[config.mk]
export PLATFORM = ihp-sg13g2
export DESIGN_NAME = mutative_fill_ctrl_flat
export DESIGN_NICKNAME = d
export VERILOG_FILES = /design/src/rtl/mutative_fill_ctrl_if.sv /design/src/rtl/mutative_fill_ctrl.sv /design/src/flat_wrapper.sv
export SDC_FILE = /design/constraint.sdc
export NUM_CORES = 1
export LEC_CHECK = 0
export ABC_CLOCK_PERIOD_IN_PS = 1600
export BUFFER_PORTS_ARGS = -buffer_cell sg13g2_buf_4
export CAP_MARGIN = 20
export CORE_AREA = 18 18 401 404
export CTS_CLUSTER_SIZE = 7
export DETAILED_ROUTE_END_ITERATION = 6
export DIE_AREA = 0 0 419 422
export PLACE_DENSITY = 0.57
export SLEW_MARGIN = 15
export SYNTH_ARGS = -nofsm -noshare
export SYNTH_HDL_FRONTEND = slang
export SYNTH_SLANG_ARGS = --single-unit
[constraint.sdc]
create_clock -name clk -period 1.6 [get_ports clk]
set_clock_uncertainty 0.2 [all_clocks]
set_input_delay 0.32 -clock clk [delete_from_list [all_inputs] [get_ports clk]]
set_output_delay 0.32 -clock clk [all_outputs]
set_load 0.03 [all_outputs]
[src/rtl/mutative_fill_ctrl_if.sv]
// Fill-controller bundle: allocation handshake, tag/data array port and memory port.
interface mutative_fill_ctrl_if #(
  parameter int ADDR_BITS = 32,
  parameter int LINE_BITS = 256,
  parameter int SET_BITS  = 4,
  parameter int WAYS      = 8
);
  localparam int TAG_BITS     = ADDR_BITS - SET_BITS - 5;
  localparam int WAY_IDX_BITS = $clog2(WAYS);

  logic                    alloc_valid;
  logic                    alloc_ready;
  logic [ADDR_BITS-1:0]    alloc_addr;
  logic [WAY_IDX_BITS-1:0] evict_way;
  logic [WAYS-1:0]         way_valid;
  logic [WAYS-1:0]         way_dirty;
  logic [TAG_BITS-1:0]     victim_tag;
  logic [LINE_BITS-1:0]    victim_data;
  logic [ADDR_BITS-1:0]    arr_addr;
  logic                    arr_rd;
  logic [WAY_IDX_BITS-1:0] arr_way;
  logic [WAYS-1:0]         arr_we;
  logic [TAG_BITS-1:0]     arr_wtag;
  logic [LINE_BITS-1:0]    arr_wdata;
  logic [ADDR_BITS-1:0]    mem_addr;
  logic                    mem_read;
  logic                    mem_write;
  logic [LINE_BITS-1:0]    mem_wdata;
  logic [LINE_BITS-1:0]    mem_rdata;
  logic                    mem_resp;
  logic                    hit;
  logic [WAY_IDX_BITS-1:0] hit_way;
  logic                    alloc_done;

  modport slave (
    input  alloc_valid, alloc_addr, evict_way, way_valid, way_dirty,
           victim_tag, victim_data, mem_rdata, mem_resp,
    output alloc_ready, arr_addr, arr_rd, arr_way, arr_we, arr_wtag, arr_wdata,
           mem_addr, mem_read, mem_write, mem_wdata, hit, hit_way, alloc_done
  );

  modport master (
    output alloc_valid, alloc_addr, evict_way, way_valid, way_dirty,
           victim_tag, victim_data, mem_rdata, mem_resp,
    input  alloc_ready, arr_addr, arr_rd, arr_way, arr_we, arr_wtag, arr_wdata,
           mem_addr, mem_read, mem_write, mem_wdata, hit, hit_way, alloc_done
  );
endinterface

[src/rtl/mutative_fill_ctrl.sv]
// Cache miss fill controller: picks a victim way, writes back a dirty victim,
// fetches the missing line and writes it into the array.
module mutative_fill_ctrl #(
  parameter int ADDR_BITS = 32,
  parameter int LINE_BITS = 256,
  parameter int SET_BITS  = 4,
  parameter int WAYS      = 8
) (
  input  logic                  clk,
  input  logic                  rst,
  input  logic [1:0]            setup,
  mutative_fill_ctrl_if.slave   bus
);
  localparam int TAG_BITS     = ADDR_BITS - SET_BITS - 5;
  localparam int WAY_IDX_BITS = $clog2(WAYS);

  typedef enum logic [2:0] {
    IDLE, LOOKUP, SELECT, READV, WB, FETCH, FILL, DONE
  } state_t;

  state_t                  state, state_nx;
  logic [ADDR_BITS-1:0]    addr_q;
  logic [WAY_IDX_BITS-1:0] plru_q;
  logic [WAY_IDX_BITS-1:0] victim_q;
  logic                    rdv_phase;
  logic [TAG_BITS-1:0]     wb_tag_q;
  logic [LINE_BITS-1:0]    wb_data_q;
  logic [LINE_BITS-1:0]    line_q;

  logic [WAY_IDX_BITS-1:0] idx_mask;
  logic [WAY_IDX_BITS-1:0] inv_way;
  logic                    inv_found;
  logic [WAY_IDX_BITS-1:0] sel_way;
  logic                    sel_wb;

  // Reduced associativity keeps only the low index bits of any way number.
  assign idx_mask = WAY_IDX_BITS'((32'd1 << setup) - 32'd1);

  always_comb begin
    inv_found = 1'b0;
    inv_way   = '0;
    for (int i = 0; i < WAYS; i++) begin
      if (!inv_found && ((WAY_IDX_BITS'(i) & ~idx_mask) == '0) && !bus.way_valid[i]) begin
        inv_found = 1'b1;
        inv_way   = WAY_IDX_BITS'(i);
      end
    end
  end

  assign sel_way = inv_found ? inv_way : plru_q;
  assign sel_wb  = bus.way_valid[sel_way] & bus.way_dirty[sel_way];

  assign bus.arr_addr = addr_q;

  always_ff @(posedge clk or negedge rst) begin
    if (!rst) begin
      state     <= IDLE;
      addr_q    <= '0;
      plru_q    <= '0;
      victim_q  <= '0;
      rdv_phase <= 1'b0;
      wb_tag_q  <= '0;
      wb_data_q <= '0;
      line_q    <= '0;
    end else begin
      state <= state_nx;
      case (state)
        IDLE:   if (bus.alloc_valid) addr_q <= bus.alloc_addr;
        LOOKUP: plru_q <= bus.evict_way & idx_mask;
        SELECT: victim_q <= sel_way;
        READV: begin
          // Phase 0 issues the read, phase 1 sees the victim contents.
          rdv_phase <= ~rdv_phase;
          if (rdv_phase) begin
            wb_tag_q  <= bus.victim_tag;
            wb_data_q <= bus.victim_data;
          end
        end
        FETCH:  if (bus.mem_resp) line_q <= bus.mem_rdata;
        default: ;
      endcase
    end
  end

  always_comb begin
    state_nx       = state;
    bus.alloc_ready = 1'b0;
    bus.arr_rd     = 1'b0;
    bus.arr_way    = '0;
    bus.arr_we     = '0;
    bus.arr_wtag   = '0;
    bus.arr_wdata  = '0;
    bus.mem_addr   = '0;
    bus.mem_read   = 1'b0;
    bus.mem_write  = 1'b0;
    bus.mem_wdata  = '0;
    bus.hit        = 1'b0;
    bus.hit_way    = '0;
    bus.alloc_done = 1'b0;
    case (state)
      IDLE: begin
        bus.alloc_ready = 1'b1;
        if (bus.alloc_valid) state_nx = LOOKUP;
      end
      LOOKUP: begin
        bus.arr_rd  = 1'b1;
        bus.arr_way = bus.evict_way & idx_mask;
        state_nx    = SELECT;
      end
      SELECT: state_nx = sel_wb ? READV : FETCH;
      READV: begin
        if (!rdv_phase) begin
          bus.arr_rd  = 1'b1;
          bus.arr_way = victim_q;
        end else begin
          state_nx = WB;
        end
      end
      WB: begin
        bus.mem_write = 1'b1;
        bus.mem_addr  = {wb_tag_q, addr_q[SET_BITS+4:5], 5'b0};
        bus.mem_wdata = wb_data_q;
        if (bus.mem_resp) state_nx = FETCH;
      end
      FETCH: begin
        bus.mem_read = 1'b1;
        bus.mem_addr = {addr_q[ADDR_BITS-1:5], 5'b0};
        if (bus.mem_resp) state_nx = FILL;
      end
      FILL: begin
        bus.arr_we    = {{(WAYS-1){1'b0}}, 1'b1} << victim_q;
        bus.arr_wtag  = addr_q[ADDR_BITS-1:SET_BITS+5];
        bus.arr_wdata = line_q;
        state_nx      = DONE;
      end
      DONE: begin
        bus.alloc_done = 1'b1;
        bus.hit        = 1'b1;
        bus.hit_way    = victim_q;
        state_nx       = IDLE;
      end
      default: state_nx = IDLE;
    endcase
  end
endmodule

[src/flat_wrapper.sv]
// flat-port wrapper written by rule: the top's interface ports become plain ports
module mutative_fill_ctrl_flat 
#(
  parameter int ADDR_BITS = 32,
  parameter int LINE_BITS = 256,
  parameter int SET_BITS  = 4,
  parameter int WAYS      = 8
)
  (clk, rst, setup, bus_alloc_valid, bus_alloc_addr, bus_evict_way, bus_way_valid, bus_way_dirty, bus_victim_tag, bus_victim_data, bus_mem_rdata, bus_mem_resp, bus_alloc_ready, bus_arr_addr, bus_arr_rd, bus_arr_way, bus_arr_we, bus_arr_wtag, bus_arr_wdata, bus_mem_addr, bus_mem_read, bus_mem_write, bus_mem_wdata, bus_hit, bus_hit_way, bus_alloc_done);
  mutative_fill_ctrl_if #(.ADDR_BITS(ADDR_BITS), .LINE_BITS(LINE_BITS), .SET_BITS(SET_BITS), .WAYS(WAYS)) bus_i ();
  input  logic clk;
  input  logic rst;
  input  logic [1:0] setup;
  input wire logic [$bits(bus_i.alloc_valid)-1:0] bus_alloc_valid;
  input wire logic [$bits(bus_i.alloc_addr)-1:0] bus_alloc_addr;
  input wire logic [$bits(bus_i.evict_way)-1:0] bus_evict_way;
  input wire logic [$bits(bus_i.way_valid)-1:0] bus_way_valid;
  input wire logic [$bits(bus_i.way_dirty)-1:0] bus_way_dirty;
  input wire logic [$bits(bus_i.victim_tag)-1:0] bus_victim_tag;
  input wire logic [$bits(bus_i.victim_data)-1:0] bus_victim_data;
  input wire logic [$bits(bus_i.mem_rdata)-1:0] bus_mem_rdata;
  input wire logic [$bits(bus_i.mem_resp)-1:0] bus_mem_resp;
  output wire logic [$bits(bus_i.alloc_ready)-1:0] bus_alloc_ready;
  output wire logic [$bits(bus_i.arr_addr)-1:0] bus_arr_addr;
  output wire logic [$bits(bus_i.arr_rd)-1:0] bus_arr_rd;
  output wire logic [$bits(bus_i.arr_way)-1:0] bus_arr_way;
  output wire logic [$bits(bus_i.arr_we)-1:0] bus_arr_we;
  output wire logic [$bits(bus_i.arr_wtag)-1:0] bus_arr_wtag;
  output wire logic [$bits(bus_i.arr_wdata)-1:0] bus_arr_wdata;
  output wire logic [$bits(bus_i.mem_addr)-1:0] bus_mem_addr;
  output wire logic [$bits(bus_i.mem_read)-1:0] bus_mem_read;
  output wire logic [$bits(bus_i.mem_write)-1:0] bus_mem_write;
  output wire logic [$bits(bus_i.mem_wdata)-1:0] bus_mem_wdata;
  output wire logic [$bits(bus_i.hit)-1:0] bus_hit;
  output wire logic [$bits(bus_i.hit_way)-1:0] bus_hit_way;
  output wire logic [$bits(bus_i.alloc_done)-1:0] bus_alloc_done;
  assign bus_i.alloc_valid = bus_alloc_valid;
  assign bus_i.alloc_addr = bus_alloc_addr;
  assign bus_i.evict_way = bus_evict_way;
  assign bus_i.way_valid = bus_way_valid;
  assign bus_i.way_dirty = bus_way_dirty;
  assign bus_i.victim_tag = bus_victim_tag;
  assign bus_i.victim_data = bus_victim_data;
  assign bus_i.mem_rdata = bus_mem_rdata;
  assign bus_i.mem_resp = bus_mem_resp;
  assign bus_alloc_ready = bus_i.alloc_ready;
  assign bus_arr_addr = bus_i.arr_addr;
  assign bus_arr_rd = bus_i.arr_rd;
  assign bus_arr_way = bus_i.arr_way;
  assign bus_arr_we = bus_i.arr_we;
  assign bus_arr_wtag = bus_i.arr_wtag;
  assign bus_arr_wdata = bus_i.arr_wdata;
  assign bus_mem_addr = bus_i.mem_addr;
  assign bus_mem_read = bus_i.mem_read;
  assign bus_mem_write = bus_i.mem_write;
  assign bus_mem_wdata = bus_i.mem_wdata;
  assign bus_hit = bus_i.hit;
  assign bus_hit_way = bus_i.hit_way;
  assign bus_alloc_done = bus_i.alloc_done;
  mutative_fill_ctrl #(.ADDR_BITS(ADDR_BITS), .LINE_BITS(LINE_BITS), .SET_BITS(SET_BITS), .WAYS(WAYS)) u_core (.clk(clk), .rst(rst), .setup(setup), .bus(bus_i));
endmodule
== Yosys cells after proc, flatten, opt, wreduce, memory -nomap -nowiden ==
Cells that the tools add are included.
Cells by class
  equal/unequal tests: 11
  shift-type cells: 2
  multiplexer cells: 40
  bitwise gates (word level): 4
  reduce and logical (&&, ||, !) cells: 39
  $lt $le $gt $ge: 1
  add/sub/neg operators: 1
Operators with widths (number)
  two-way mux 256 bit: 2
  one-hot mux 32 bit (2 select lines): 1
  two-way mux 3 bit: 14
  zero test 3 bit: 8
  one-hot mux 3 bit (8 select lines): 1
  two-way mux 23 bit: 1
  two-way mux 1 bit: 16
  logical AND 1 bit: 14
  zero test 1 bit: 13
  == test 3 bit, second input constant: 4
  two-way mux 8 bit: 1
  << shifter 1 x 3 -> 8 bit, first input constant: 1
  binary-select mux 1 bit (select 3 bit): 2
  == test 3 x 2 -> 1 bit, second input constant: 2
  inequality test 2 bit, second input constant: 3
  one-hot mux 3 bit (2 select lines): 1
  AND reduction 2 bit: 3
  < comparator 3 x 4 -> 1 bit, second input constant: 1
  AND reduction 4 bit: 1
  AND 3 bit: 1
  == test 3 x 1 -> 1 bit, second input constant: 1
  inverter 3 bit: 1
  << shifter 1 x 2 -> 3 bit, first input constant: 1
  subtractor 3 x 1 -> 3 bit, second input constant: 1
  4 further kinds: 4
Word-level totals
  input port bits: 592
  output and inout bits: 619
  bits in registers: 577

== Depth between registers and ports, before layout ==
Gate-level depths: netlist of run 1.
  word-level depth: 37
  mapped depth: 9
  gate-level depth less buffers: 6

== Least setup slack after synthesis of run 1 ==
Ideal clock, no wire load.
  path type: reg2out
  from: register u_core.state[1]
  to: output bus_arr_we[2]
  required time: 1080 ps
  setup slack: -28 ps
  arrival: 1108 ps
  stages on the path, launching flop included: 8
  path through: dfrbpq_1 buf_8 nor2b_2 and2_1 buf_2 buf_2 nand2_1 nor3_1
On the way
  longest elaborated chain between the ends: 2
Ends and longest elaborated chain
  start: declaration: line mutative_fill_ctrl.sv:21  | state_t state, state_nx;
  start signal: assignment: line mutative_fill_ctrl.sv:66  | state <= state_nx;
  == test 3 bit: line mutative_fill_ctrl.sv:100  | case (state)
  two-way mux 8 bit: line mutative_fill_ctrl.sv:100
  end: declaration: line flat_wrapper.sv:27  | output wire logic [$bits(bus_i.arr_we)-1:0] bus_arr_we;
No other way between the ends.

== Worst setup path in the final report of run 1 ==
  from: register u_core.state[1]
  to: output bus_arr_wdata[27]
On the way
  longest elaborated chain between the ends: 2
Ends and longest elaborated chain
  == test 3 bit: line mutative_fill_ctrl.sv:100
  two-way mux 256 bit: line mutative_fill_ctrl.sv:100
  end: declaration: line flat_wrapper.sv:29  | output wire logic [$bits(bus_i.arr_wdata)-1:0] bus_arr_wdata;
No other way between the ends.

==> results of run 1 <==
state kept, by name (all words and copies together), names as in the netlist:
signal,flops
u_core.wb_data_q,256
u_core.wb_tag_q,23
u_core.plru_q,3
u_core.line_q,256
u_core.bus.arr_addr,32
u_core.state,3
u_core.rdv_phase,1
u_core.victim_q,3
timing repair:
item	CTS	global route
hold buffers	570	0
setup endpoints to repair	801	1054
hold endpoints to repair	573	0
pin swaps	40	26
resized for setup	349	487
setup buffers	15	25
final timing paths:
kind                                          to  slack [ns]  cells past startpoint
setup / recovery               bus_arr_wdata[27]       -0.28                      8
hold / removal                  u_core.rdv_phase        0.11                      1
setup reg to reg           u_core.wb_data_q[119]       -0.17                     10
hold reg to reg                 u_core.rdv_phase        0.11                      1
max in group asynchronous     u_core.line_q[169]        0.06                      7
min in group asynchronous     u_core.line_q[218]        0.43                      2
cell usage after synthesis:
cell type,instances
nand2b_1,28
a22oi_1,1
a21o_1,8
nor3_1,6
dfrbpq_1,577
xor2_1,1
nand3b_1,1
nor2b_2,3
and2_1,550
mux2_1,573
nor3_2,1
or2_1,1
buf_2,34
a21oi_1,26
mux4_1,1
nor2b_1,1
buf_4,31
a21oi_2,1
o21ai_1,9
nand4_1,2
nor4_1,1
nand2_1,41
nand3_1,5
buf_16,4
buf_8,29
and4_1,1
tielo,1
nor2_1,11
and4_2,1
buf_1,58
nand2_2,1
inv_1,5
kinds of logic after synthesis:
group | count (synthesis) | share of synthesized area (%)
buffers and inverters | 161 | 4.40
multiplexers | 574 | 22.1
XOR/XNOR | 1 | 0.0308
other | 1 | 0.0154
AND/OR/NAND/NOR | 654 | 12.5
AO/OA/AOI/OAI | 45 | 0.943
flip-flops | 577 | 60.0
power by group through the flow:
| stage | registers (mW) | clock network [mW] | logic, mW |
|---|---|---|---|
| global route | 33.3 | 15.8 | 32.5 |
| finish | 32.7 | 15.1 | 31.2 |
| global placement | 32.6 | 0 | 22.8 |
| detailed placement | 32.6 | 0 | 23.1 |
| floorplan | 31.5 | 0 | 12.8 |
| CTS | 32.6 | 15.1 | 26.5 |
final cells by class:
class                   count  area, um^2
flip-flops and latches    577       28300
multi-input cells        1274       17100
inverters                   5        32.7
fillers                  6520       56700
clock buffers             113        5130
clock inverters             1        10.9
tie cells                   5        36.3
repair buffers           2217       38800
worst max-delay path, delay by kind of cell (launching register included):
family,cells,cell delay (ns)
simple gates,3,0.36
buf+inv,5,0.46
flops,1,0.19
metrics by stage:
stage | power (mW) | area [um^2] | utilization, % | setup TNS, ns
floorplan | 44.3 | 47200 | - | 0
global placement | 55.4 | 67300 | 46.1 | -3.54
detailed placement | 55.7 | 67300 | 46.1 | -12.24
CTS | 74.3 | 84800 | 58.1 | -182.83
global route | 81.5 | 89300 | 61.2 | -254.86
finish | 79.0 | 89300 | 61.2 | -135.06
per-layer routing:
layer   track usage (%)  part of all wire [%]
Metal3             19.8                    44
Metal4            0.216                   2.3
Metal2             30.2                    54
Metal5                0                 0.057
==> impl_metrics.yaml, run 1 <==
outcome:
  status: "finished with violations"
  violations: "fanout limit, setup timing"
grt:
  antenna_found_initial: 0
  grt_pass1_vias: 26105
  grt_usage_pct: 12.3
  grt_start_max_net_pins: 17
  grt_pass1_wl_mm: 240
  overflow: 0
clock_tree:
  clock_sinks: 577
  clk_latency_ns: 0.34
  clkTransAtPathRegs_ns: 0.02
  clockRootBuffer: "buf_16"
  tritoncts: "built"
  clock_path_buffers: 3
  htreeDepth: 4
  numCtsBuffers: 100
drt:
  drc: 0
  vias: 23918
  route.metal3.wl_mm: 78.0
  metal4_length_mm: 4.18
  drt-total-wl_mm: 179
  ant_nets: 0
  viasPerCell: 5.71
  wl_metal2_mm: 96.6
  drtPass1Iterations: 5
  drt_first_iter_violations: 1281
  wl_per_cell_um: 42.7
placed_design:
  dp_cells: 3471
  gp_congestion: 0.647
  portBuffers: 1205
  place.detailed.hpwl_mm: 140
  post-place-ws_ns: -0.201
power_and_ir_drop:
  switching_share_pct: 26.0
  p_clk_share_pct: 19.1
  seqPwrFrac_pct: 41.4
  p_comb_share_pct: 39.5
  p_leak_nw: 4870
  p_int_mw: 58.4
  p_per_area_nw_per_um2: 884
  power_switching_mw: 20.6
  vdd_ir_drop_max_v: 0.0272
die:
  taps: 0
  rows: 101
  die_area_um2: 177000
  die_y_um: 422
  start_util_pct: 32.3
  core_area_um2: 146000
  io_pins: 1211
  die_x_um: 419
timing:
  rsz0062_at_grt: "true"
  max_slew_margin_pct: 89.8
  hold_violations: 0
  drv_fanout: 1
  drv_slew: 0
  hold_ws_ns: 0.112
  worst_slack_ns: -0.283
  worst_pin_slew_ns: 0.257
  post-route-period-util_pct: 118
  min_period_ns: 1.88
  finalSetupViolations: 853
  fmaxAchievable_ghz: 0.531
setup_path:
  setup.worst_path.start: "u_core.state[1]"
  end_kind: "output pin"
  worstPathMaxFanout: 8
  cp-start-kind: "flop"
  worstPathRequired_ns: 1.08
  max_stage_delay_ns: 0.19
  rr_startpoint: "u_core.state[0]"
  cp_slowest_cell: "dfrbpq_2"
  critPathKind: "flop to output pin"
  cp_common_cell: "buf_8"
  crit_chain: "nor2b_2 > and2_2 > buf_16 > buf_2 > buf_8 > buf_8 > and2_1 > buf_4"
  crit_arrival_ns: 1.36
final_layout:
  syn_to_final_growth_pct: 89.6
  fin_nets: 4772
  diodes: 0
  layout_commonest_cell: "buf_4"
  fin_cells: 4192
  most-common-layout-cells: "buf_4, dfrbpq_1, mux2_1"
  drive_gt1_share_pct: 41.7
yosys:
  ys_seq_elements: 577
  yosysUniqueCellTypes: 32
  avgSynthCellArea_um2: 23.4
  syn_inst: 2013
  synth_area_leaders: "dfrbpq_1, mux2_1, and2_1"
  syn_area_um2: 47100
  ys_seq_area_share_pct: 60.0
  yosysTopAreaCellShare_pct: 60.0
  synth_largest_area_cell: "dfrbpq_1"
  yosysWarningCount: 1
min_path:
  min-delay-start: "u_core.rdv_phase"
  hp-class: "flop to flop"
job:
  max_cap_violations: 0
No activity file was read; power rests on OpenSTA's default activity.
==> inputs of run 2 (changes only) <==
--- a/config.mk
+++ b/config.mk
@@ -8,11 +8,14 @@
 export ABC_CLOCK_PERIOD_IN_PS = 1600
 export BUFFER_PORTS_ARGS = -buffer_cell sg13g2_buf_4
 export CAP_MARGIN = 20
-export CORE_AREA = 18 18 401 404
+export CELL_PAD_IN_SITES_DETAIL_PLACEMENT = 1
+export CELL_PAD_IN_SITES_GLOBAL_PLACEMENT = 1
+export CORE_AREA = 18 18 399 402
+export CTS_BUF_LIST = sg13g2_buf_4 sg13g2_buf_8 sg13g2_buf_16
 export CTS_CLUSTER_SIZE = 7
 export DETAILED_ROUTE_END_ITERATION = 6
-export DIE_AREA = 0 0 419 422
-export PLACE_DENSITY = 0.57
+export DIE_AREA = 0 0 417 420
+export PLACE_DENSITY = 0.7
 export SLEW_MARGIN = 15
 export SYNTH_ARGS = -nofsm -noshare
 export SYNTH_HDL_FRONTEND = slang
==> impl_metrics.yaml, run 2 (synthesis results as in run 1) <==
outcome:
  status: "finished with violations"
  violations: "fanout limit, setup timing"
die:
  rows: 101
  start_util_pct: 32.4
  core_area_um2: 145000
  die_y_um: 420
  die_area_um2: 175000
  die_x_um: 417
  taps: 0
  io_pins: 1211
setup_path:
  crit_arrival_ns: 1.47
  end_kind: "output pin"
  critPathKind: "flop to output pin"
  rrSetupSlack_ns: -0.03
  worstPathMaxFanout: 7
  worstPathRequired_ns: 1.08
  r2r_cells: 9
  cp-start-kind: "flop"
final_layout:
  layout_commonest_cell: "buf_4"
  register_area_um2: 28300
  drive_gt1_share_pct: 45.8
  n_fill_cell: 7785
  finish.utilization_pct: 62.5
  fin_nets: 4765
  multiInputGateArea_um2: 17500
  syn_to_final_growth_pct: 92.7
  final_area_um2: 90800
  most-common-layout-cells: "buf_4, buf_8, dfrbpq_1"
clock_tree:
  tritoncts: "built"
  clock_path_buffers: 3
  clkTransAtPathRegs_ns: 0.02
  clockRootBuffer: "buf_16"
  htreeDepth: 4
  numCtsBuffers: 100
  clock_sinks: 577
  clk_latency_ns: 0.34
drt:
  ant_nets: 0
  drt_first_iter_violations: 2131
  viasPerCell: 6.40
  vias: 26805
  drc: 0
  drt-total-wl_mm: 223
  drtPass1Iterations: 5
  wl_per_cell_um: 53.4
timing:
  drv_fanout: 1
  worst_pin_slew_ns: 0.302
  min_period_ns: 1.99
  finalSetupViolations: 602
  max_slew_margin_pct: 88.0
  post-route-period-util_pct: 124
  worst_slack_ns: -0.387
  setup_tns_ns: -143.81
  rsz0062_at_grt: "true"
  hold_violations: 0
  drv_slew: 0
  fmaxAchievable_ghz: 0.503
grt:
  grt_start_max_net_pins: 17
  overflow: 0
  use_metal2_pct: 39.1
  antenna_found_initial: 1
  grt-busiest-layer: "Metal2"
  grt_usage_pct: 14.9
  gr-usage-metal4_pct: 0.785
  grt_pass1_vias: 27318
  globalRoutemetal3Util_pct: 21.3
  grt_pass1_wl_mm: 283
power_and_ir_drop:
  vdd_ir_drop_max_v: 0.0365
  p_per_area_nw_per_um2: 915
  p_leak_nw: 4340
  total_power_mw: 83.1
placed_design:
  place.detailed.hpwl_mm: 146
  portBuffers: 1205
  gp_congestion: 0.653
  placed_area_um2: 67400
min_path:
  hp-class: "input pin to asynchronous set/reset pin"
job:
  max_cap_violations: 0
-- run 2: cell count changes in the layout (fill, tap and decap cells not counted), sizes merged --
| cell | before | now |
|---|---|---|
| buf | 1760 | 1752 |
| antennanp | 0 | 1 |
| dlygate4sd3 | 570 | 571 |
-- run 2: layout make-up --
cell class / count / share of cell area, %
Tie cell: 5 / 0.0400
Clock inverter: 1 / 0.0120
Clock buffer: 113 / 5.64
Timing Repair Buffer: 2210 / 43.9
Antenna cell: 1 / 0.00599
Sequential cell: 577 / 31.1
Multi-Input combinational cell: 1274 / 19.3
Inverter: 5 / 0.0360
-- run 2: timing repair --
item                                    4_1_cts  5_1_grt
gates cloned                                  0        0
pin swaps                                    55       30
hold buffers                                571        0
endpoints found under the hold margin       572        0
setup buffers                                20       30
endpoints found under the setup margin      640      940
resized for setup                           707      418
-- run 2: worst max-delay path, cell delays in order (launching register included) --
cell      delay (ns)
dfrbpq_2        0.21
nor2b_2         0.13
and2_2          0.15
buf_2           0.11
buf_8           0.11
buf_8           0.09
buf_2           0.09
and2_1          0.12
buf_4           0.12
-- run 2: routing by layer --
| layer | share of wire (%) | wire length (um) |
|---|---|---|
| Metal4 | 4.6 | 10400 |
| Metal5 | 0.069 | 153 |
| Metal3 | 39 | 87000 |
| Metal2 | 56 | 126000 |
-- run 2: power breakdown --
group          internal [mW]  total [mW]  switching (mW)
combinational           20.0        34.3            14.3
sequential              29.5        33.2            3.72
clock                   10.2        15.5            5.27
-- run 2: worst paths after layout --
path / startpoint / end
setup / recovery: u_core.state[1] / bus_arr_wtag[11]
hold / removal: rst / u_core.wb_data_q[11]
setup reg to reg: u_core.state[1] / u_core.wb_data_q[90]
hold reg to reg: u_core.line_q[155] / u_core.line_q[155]
max in group asynchronous: rst / u_core.wb_data_q[121]
min in group clk: bus_mem_resp / u_core.state[0]
-- run 2: per-stage QoR --
stage                     cells  worst slack (ns)  hold WS, ns
final                      4186            -0.387        0.112
after global routing       4186            -0.469       0.0609
after CTS                  4164            -0.375       0.0322
after detailed placement   3462            -0.236        0.108
after global placement     3459            -0.114        0.106
after floorplan            2017            0.0526       0.0774
==> inputs of run 3 (changes only) <==
--- a/config.mk
+++ b/config.mk
@@ -5,17 +5,17 @@
 export SDC_FILE = /design/constraint.sdc
 export NUM_CORES = 1
 export LEC_CHECK = 0
-export ABC_CLOCK_PERIOD_IN_PS = 1600
+export ABC_CLOCK_PERIOD_IN_PS = 1740
 export BUFFER_PORTS_ARGS = -buffer_cell sg13g2_buf_4
 export CAP_MARGIN = 20
 export CELL_PAD_IN_SITES_DETAIL_PLACEMENT = 1
 export CELL_PAD_IN_SITES_GLOBAL_PLACEMENT = 1
-export CORE_AREA = 18 18 399 402
+export CORE_AREA = 18 18 392 395
 export CTS_BUF_LIST = sg13g2_buf_4 sg13g2_buf_8 sg13g2_buf_16
 export CTS_CLUSTER_SIZE = 7
 export DETAILED_ROUTE_END_ITERATION = 6
-export DIE_AREA = 0 0 417 420
-export PLACE_DENSITY = 0.7
+export DIE_AREA = 0 0 410 413
+export PLACE_DENSITY = 0.75
 export SLEW_MARGIN = 15
 export SYNTH_ARGS = -nofsm -noshare
 export SYNTH_HDL_FRONTEND = slang
==> constraint.sdc (replaced) <==
create_clock -name clk -period 1.74 [get_ports clk]
set_clock_uncertainty 0.2 [all_clocks]
set_input_delay 0.348 -clock clk [delete_from_list [all_inputs] [get_ports clk]]
set_output_delay 0.348 -clock clk [all_outputs]
set_load 0.03 [all_outputs]
==> impl_metrics.yaml, run 3 (synthesis results as in run 1) <==
outcome:
  status: "finished with violations"
  violations: "fanout limit, setup timing"
grt:
  grt_pass1_vias: 27072
  grt_start_max_net_pins: 17
  grt_usage_pct: 15.2
  antenna_found_initial: 10
  overflow: 0
  grt_pass1_wl_mm: 279
setup_path:
  max_stage_delay_ns: 0.31
  crit_chain: "buf_4 > nand3_1 > buf_1 > nor2_1 > nand3_1 > nand3_1 > mux4_1 > a21o_1"
  end_kind: "flop"
  cp_slowest_cell: "nand3_1"
  crit_arrival_ns: 2.02
  worstPathMaxFanout: 5
  critPathKind: "input pin to flop"
  cp_common_cell: "nand3_1"
  cp-start-kind: "input pin"
  worstPathRequired_ns: 1.76
final_layout:
  register_area_um2: 28300
  fin_cells: 4148
  final_area_um2: 85400
  multiInputGateArea_um2: 17100
  layout_commonest_cell: "buf_4"
  fin_nets: 4725
  most-common-layout-cells: "buf_4, dfrbpq_1, mux2_1"
  drive_gt1_share_pct: 41.4
  n_fill_cell: 7734
  syn_to_final_growth_pct: 81.2
  finish.utilization_pct: 61.1
timing:
  worst_slack_ns: -0.255
  hold_violations: 0
  hold_ws_ns: 0.0490
  max_slew_margin_pct: 84.9
  drv_fanout: 1
  drv_slew: 0
  finalSetupViolations: 690
  fmaxAchievable_ghz: 0.501
  post-route-period-util_pct: 115
  rsz0062_at_grt: "true"
  worst_pin_slew_ns: 0.379
  min_period_ns: 2.00
drt:
  drt-total-wl_mm: 218
  vias: 26442
  drc: 0
  drt_first_iter_violations: 2184
  viasPerCell: 6.37
  drtPass1Iterations: 5
  wl_per_cell_um: 52.6
  ant_nets: 0
clock_tree:
  clkTransAtPathRegs_ns: 0.02
  clk_latency_ns: 0.34
  tritoncts: "built"
  clock_sinks: 577
  numCtsBuffers: 100
  clock_path_buffers: 3
  htreeDepth: 4
  clockRootBuffer: "buf_16"
power_and_ir_drop:
  p_comb_share_pct: 37.7
  p_leak_nw: 4130
  switching_share_pct: 28.4
  seqPwrFrac_pct: 42.6
  p_clk_share_pct: 19.7
  vdd_ir_drop_max_v: 0.0225
  p_int_mw: 51.4
  total_power_mw: 71.8
  p_per_area_nw_per_um2: 840
  power_switching_mw: 20.4
die:
  core_area_um2: 140000
  die_x_um: 410
  io_pins: 1211
  die_y_um: 413
  start_util_pct: 33.7
  taps: 0
  die_area_um2: 169000
  rows: 99
placed_design:
  place.detailed.hpwl_mm: 147
  gp_congestion: 0.661
  placed_area_um2: 66600
  portBuffers: 1205
  dp_cells: 3446
min_path:
  hp-class: "input pin to flop"
job:
  max_cap_violations: 0
## run 3: changes by cell type in the layout (fill, tap and decap cells not counted), moves of 6 or more
cell     before  now
a21oi_1       4   19
a21oi_2      23    8
and2_1      290  403
and2_2      260  147
buf_1       153  174
buf_16      198  137
buf_2        71   78
buf_4       712  974
buf_8       618  353
nor2_1        3    9
nor2_2        8    2
## run 3: repair_timing
action,4_1_cts,5_1_grt
resized for setup,281,341
setup buffers,8,14
endpoints found under the hold margin,558,9
setup endpoints to repair,579,744
pin swaps,35,18
hold buffers,558,9
## run 3: path summary, 6_finish.rpt
| check | start | endpoint | depth (start not counted) | slack (ns) |
|---|---|---|---|---|
| min in group asynchronous | rst | u_core.line_q[204] | 2 | 0.21 |
| worst max-delay path | bus_way_valid[1] | u_core.state[2] | 8 | -0.26 |
| worst max register to register | u_core.state[0] | u_core.wb_tag_q[16] | 12 | -0.18 |
| max in group asynchronous | rst | u_core.wb_data_q[114] | 5 | 0.48 |
| worst min register to register | u_core.wb_data_q[102] | u_core.wb_data_q[102] | 1 | 0.11 |
| worst min-delay path | bus_victim_data[251] | u_core.wb_data_q[251] | 2 | 0.05 |
## run 3: area by class of cell
cell class	count	share of cell area, %
antenna	3	0.0191
sequential	577	33.1
tie	5	0.0425
multi-input combinational	1274	20.1
timing repair buffer	2170	40.7
inverter	5	0.0340
clock inverter	1	0.0127
clock buffer	113	6.00
## run 3: power by group through the flow
stage          Combinational [mW]  Sequential [mW]  Clock, mW
4_1_cts                      23.9             30.0       13.9
3_5_place_dp                 21.2             30.0          0
3_3_place_gp                 20.7             29.9          0
2_1_floorplan                11.8             29.0          0
5_1_grt                      28.1             31.0       14.6
6_report                     27.0             30.6       14.2
## run 3: layer usage
metal | wire length, um | up-vias | global-route usage, %
Metal4 | 14500 | 16 | 1.38
Metal1 | - | 11499 | -
Metal3 | 85400 | 1210 | 21.8
Metal5 | 114 | - | 0
Metal2 | 118000 | 13717 | 39.4
## run 3: worst max-delay path, delay by kind of cell
family | cells | cell delay (ns)
simple gates | 4 | 1.00
buf+inv | 2 | 0.26
mux | 1 | 0.25
compound gates | 1 | 0.15
## run 3: per-stage QoR
step / TNS, ns / setup slack (ns)
detailed placement: -1.70 / -0.287
global placement: -0.622 / -0.266
global route: -197.63 / -0.392
floorplan: 0 / 0.0843
CTS: -99.96 / -0.242
finish: -90.94 / -0.255
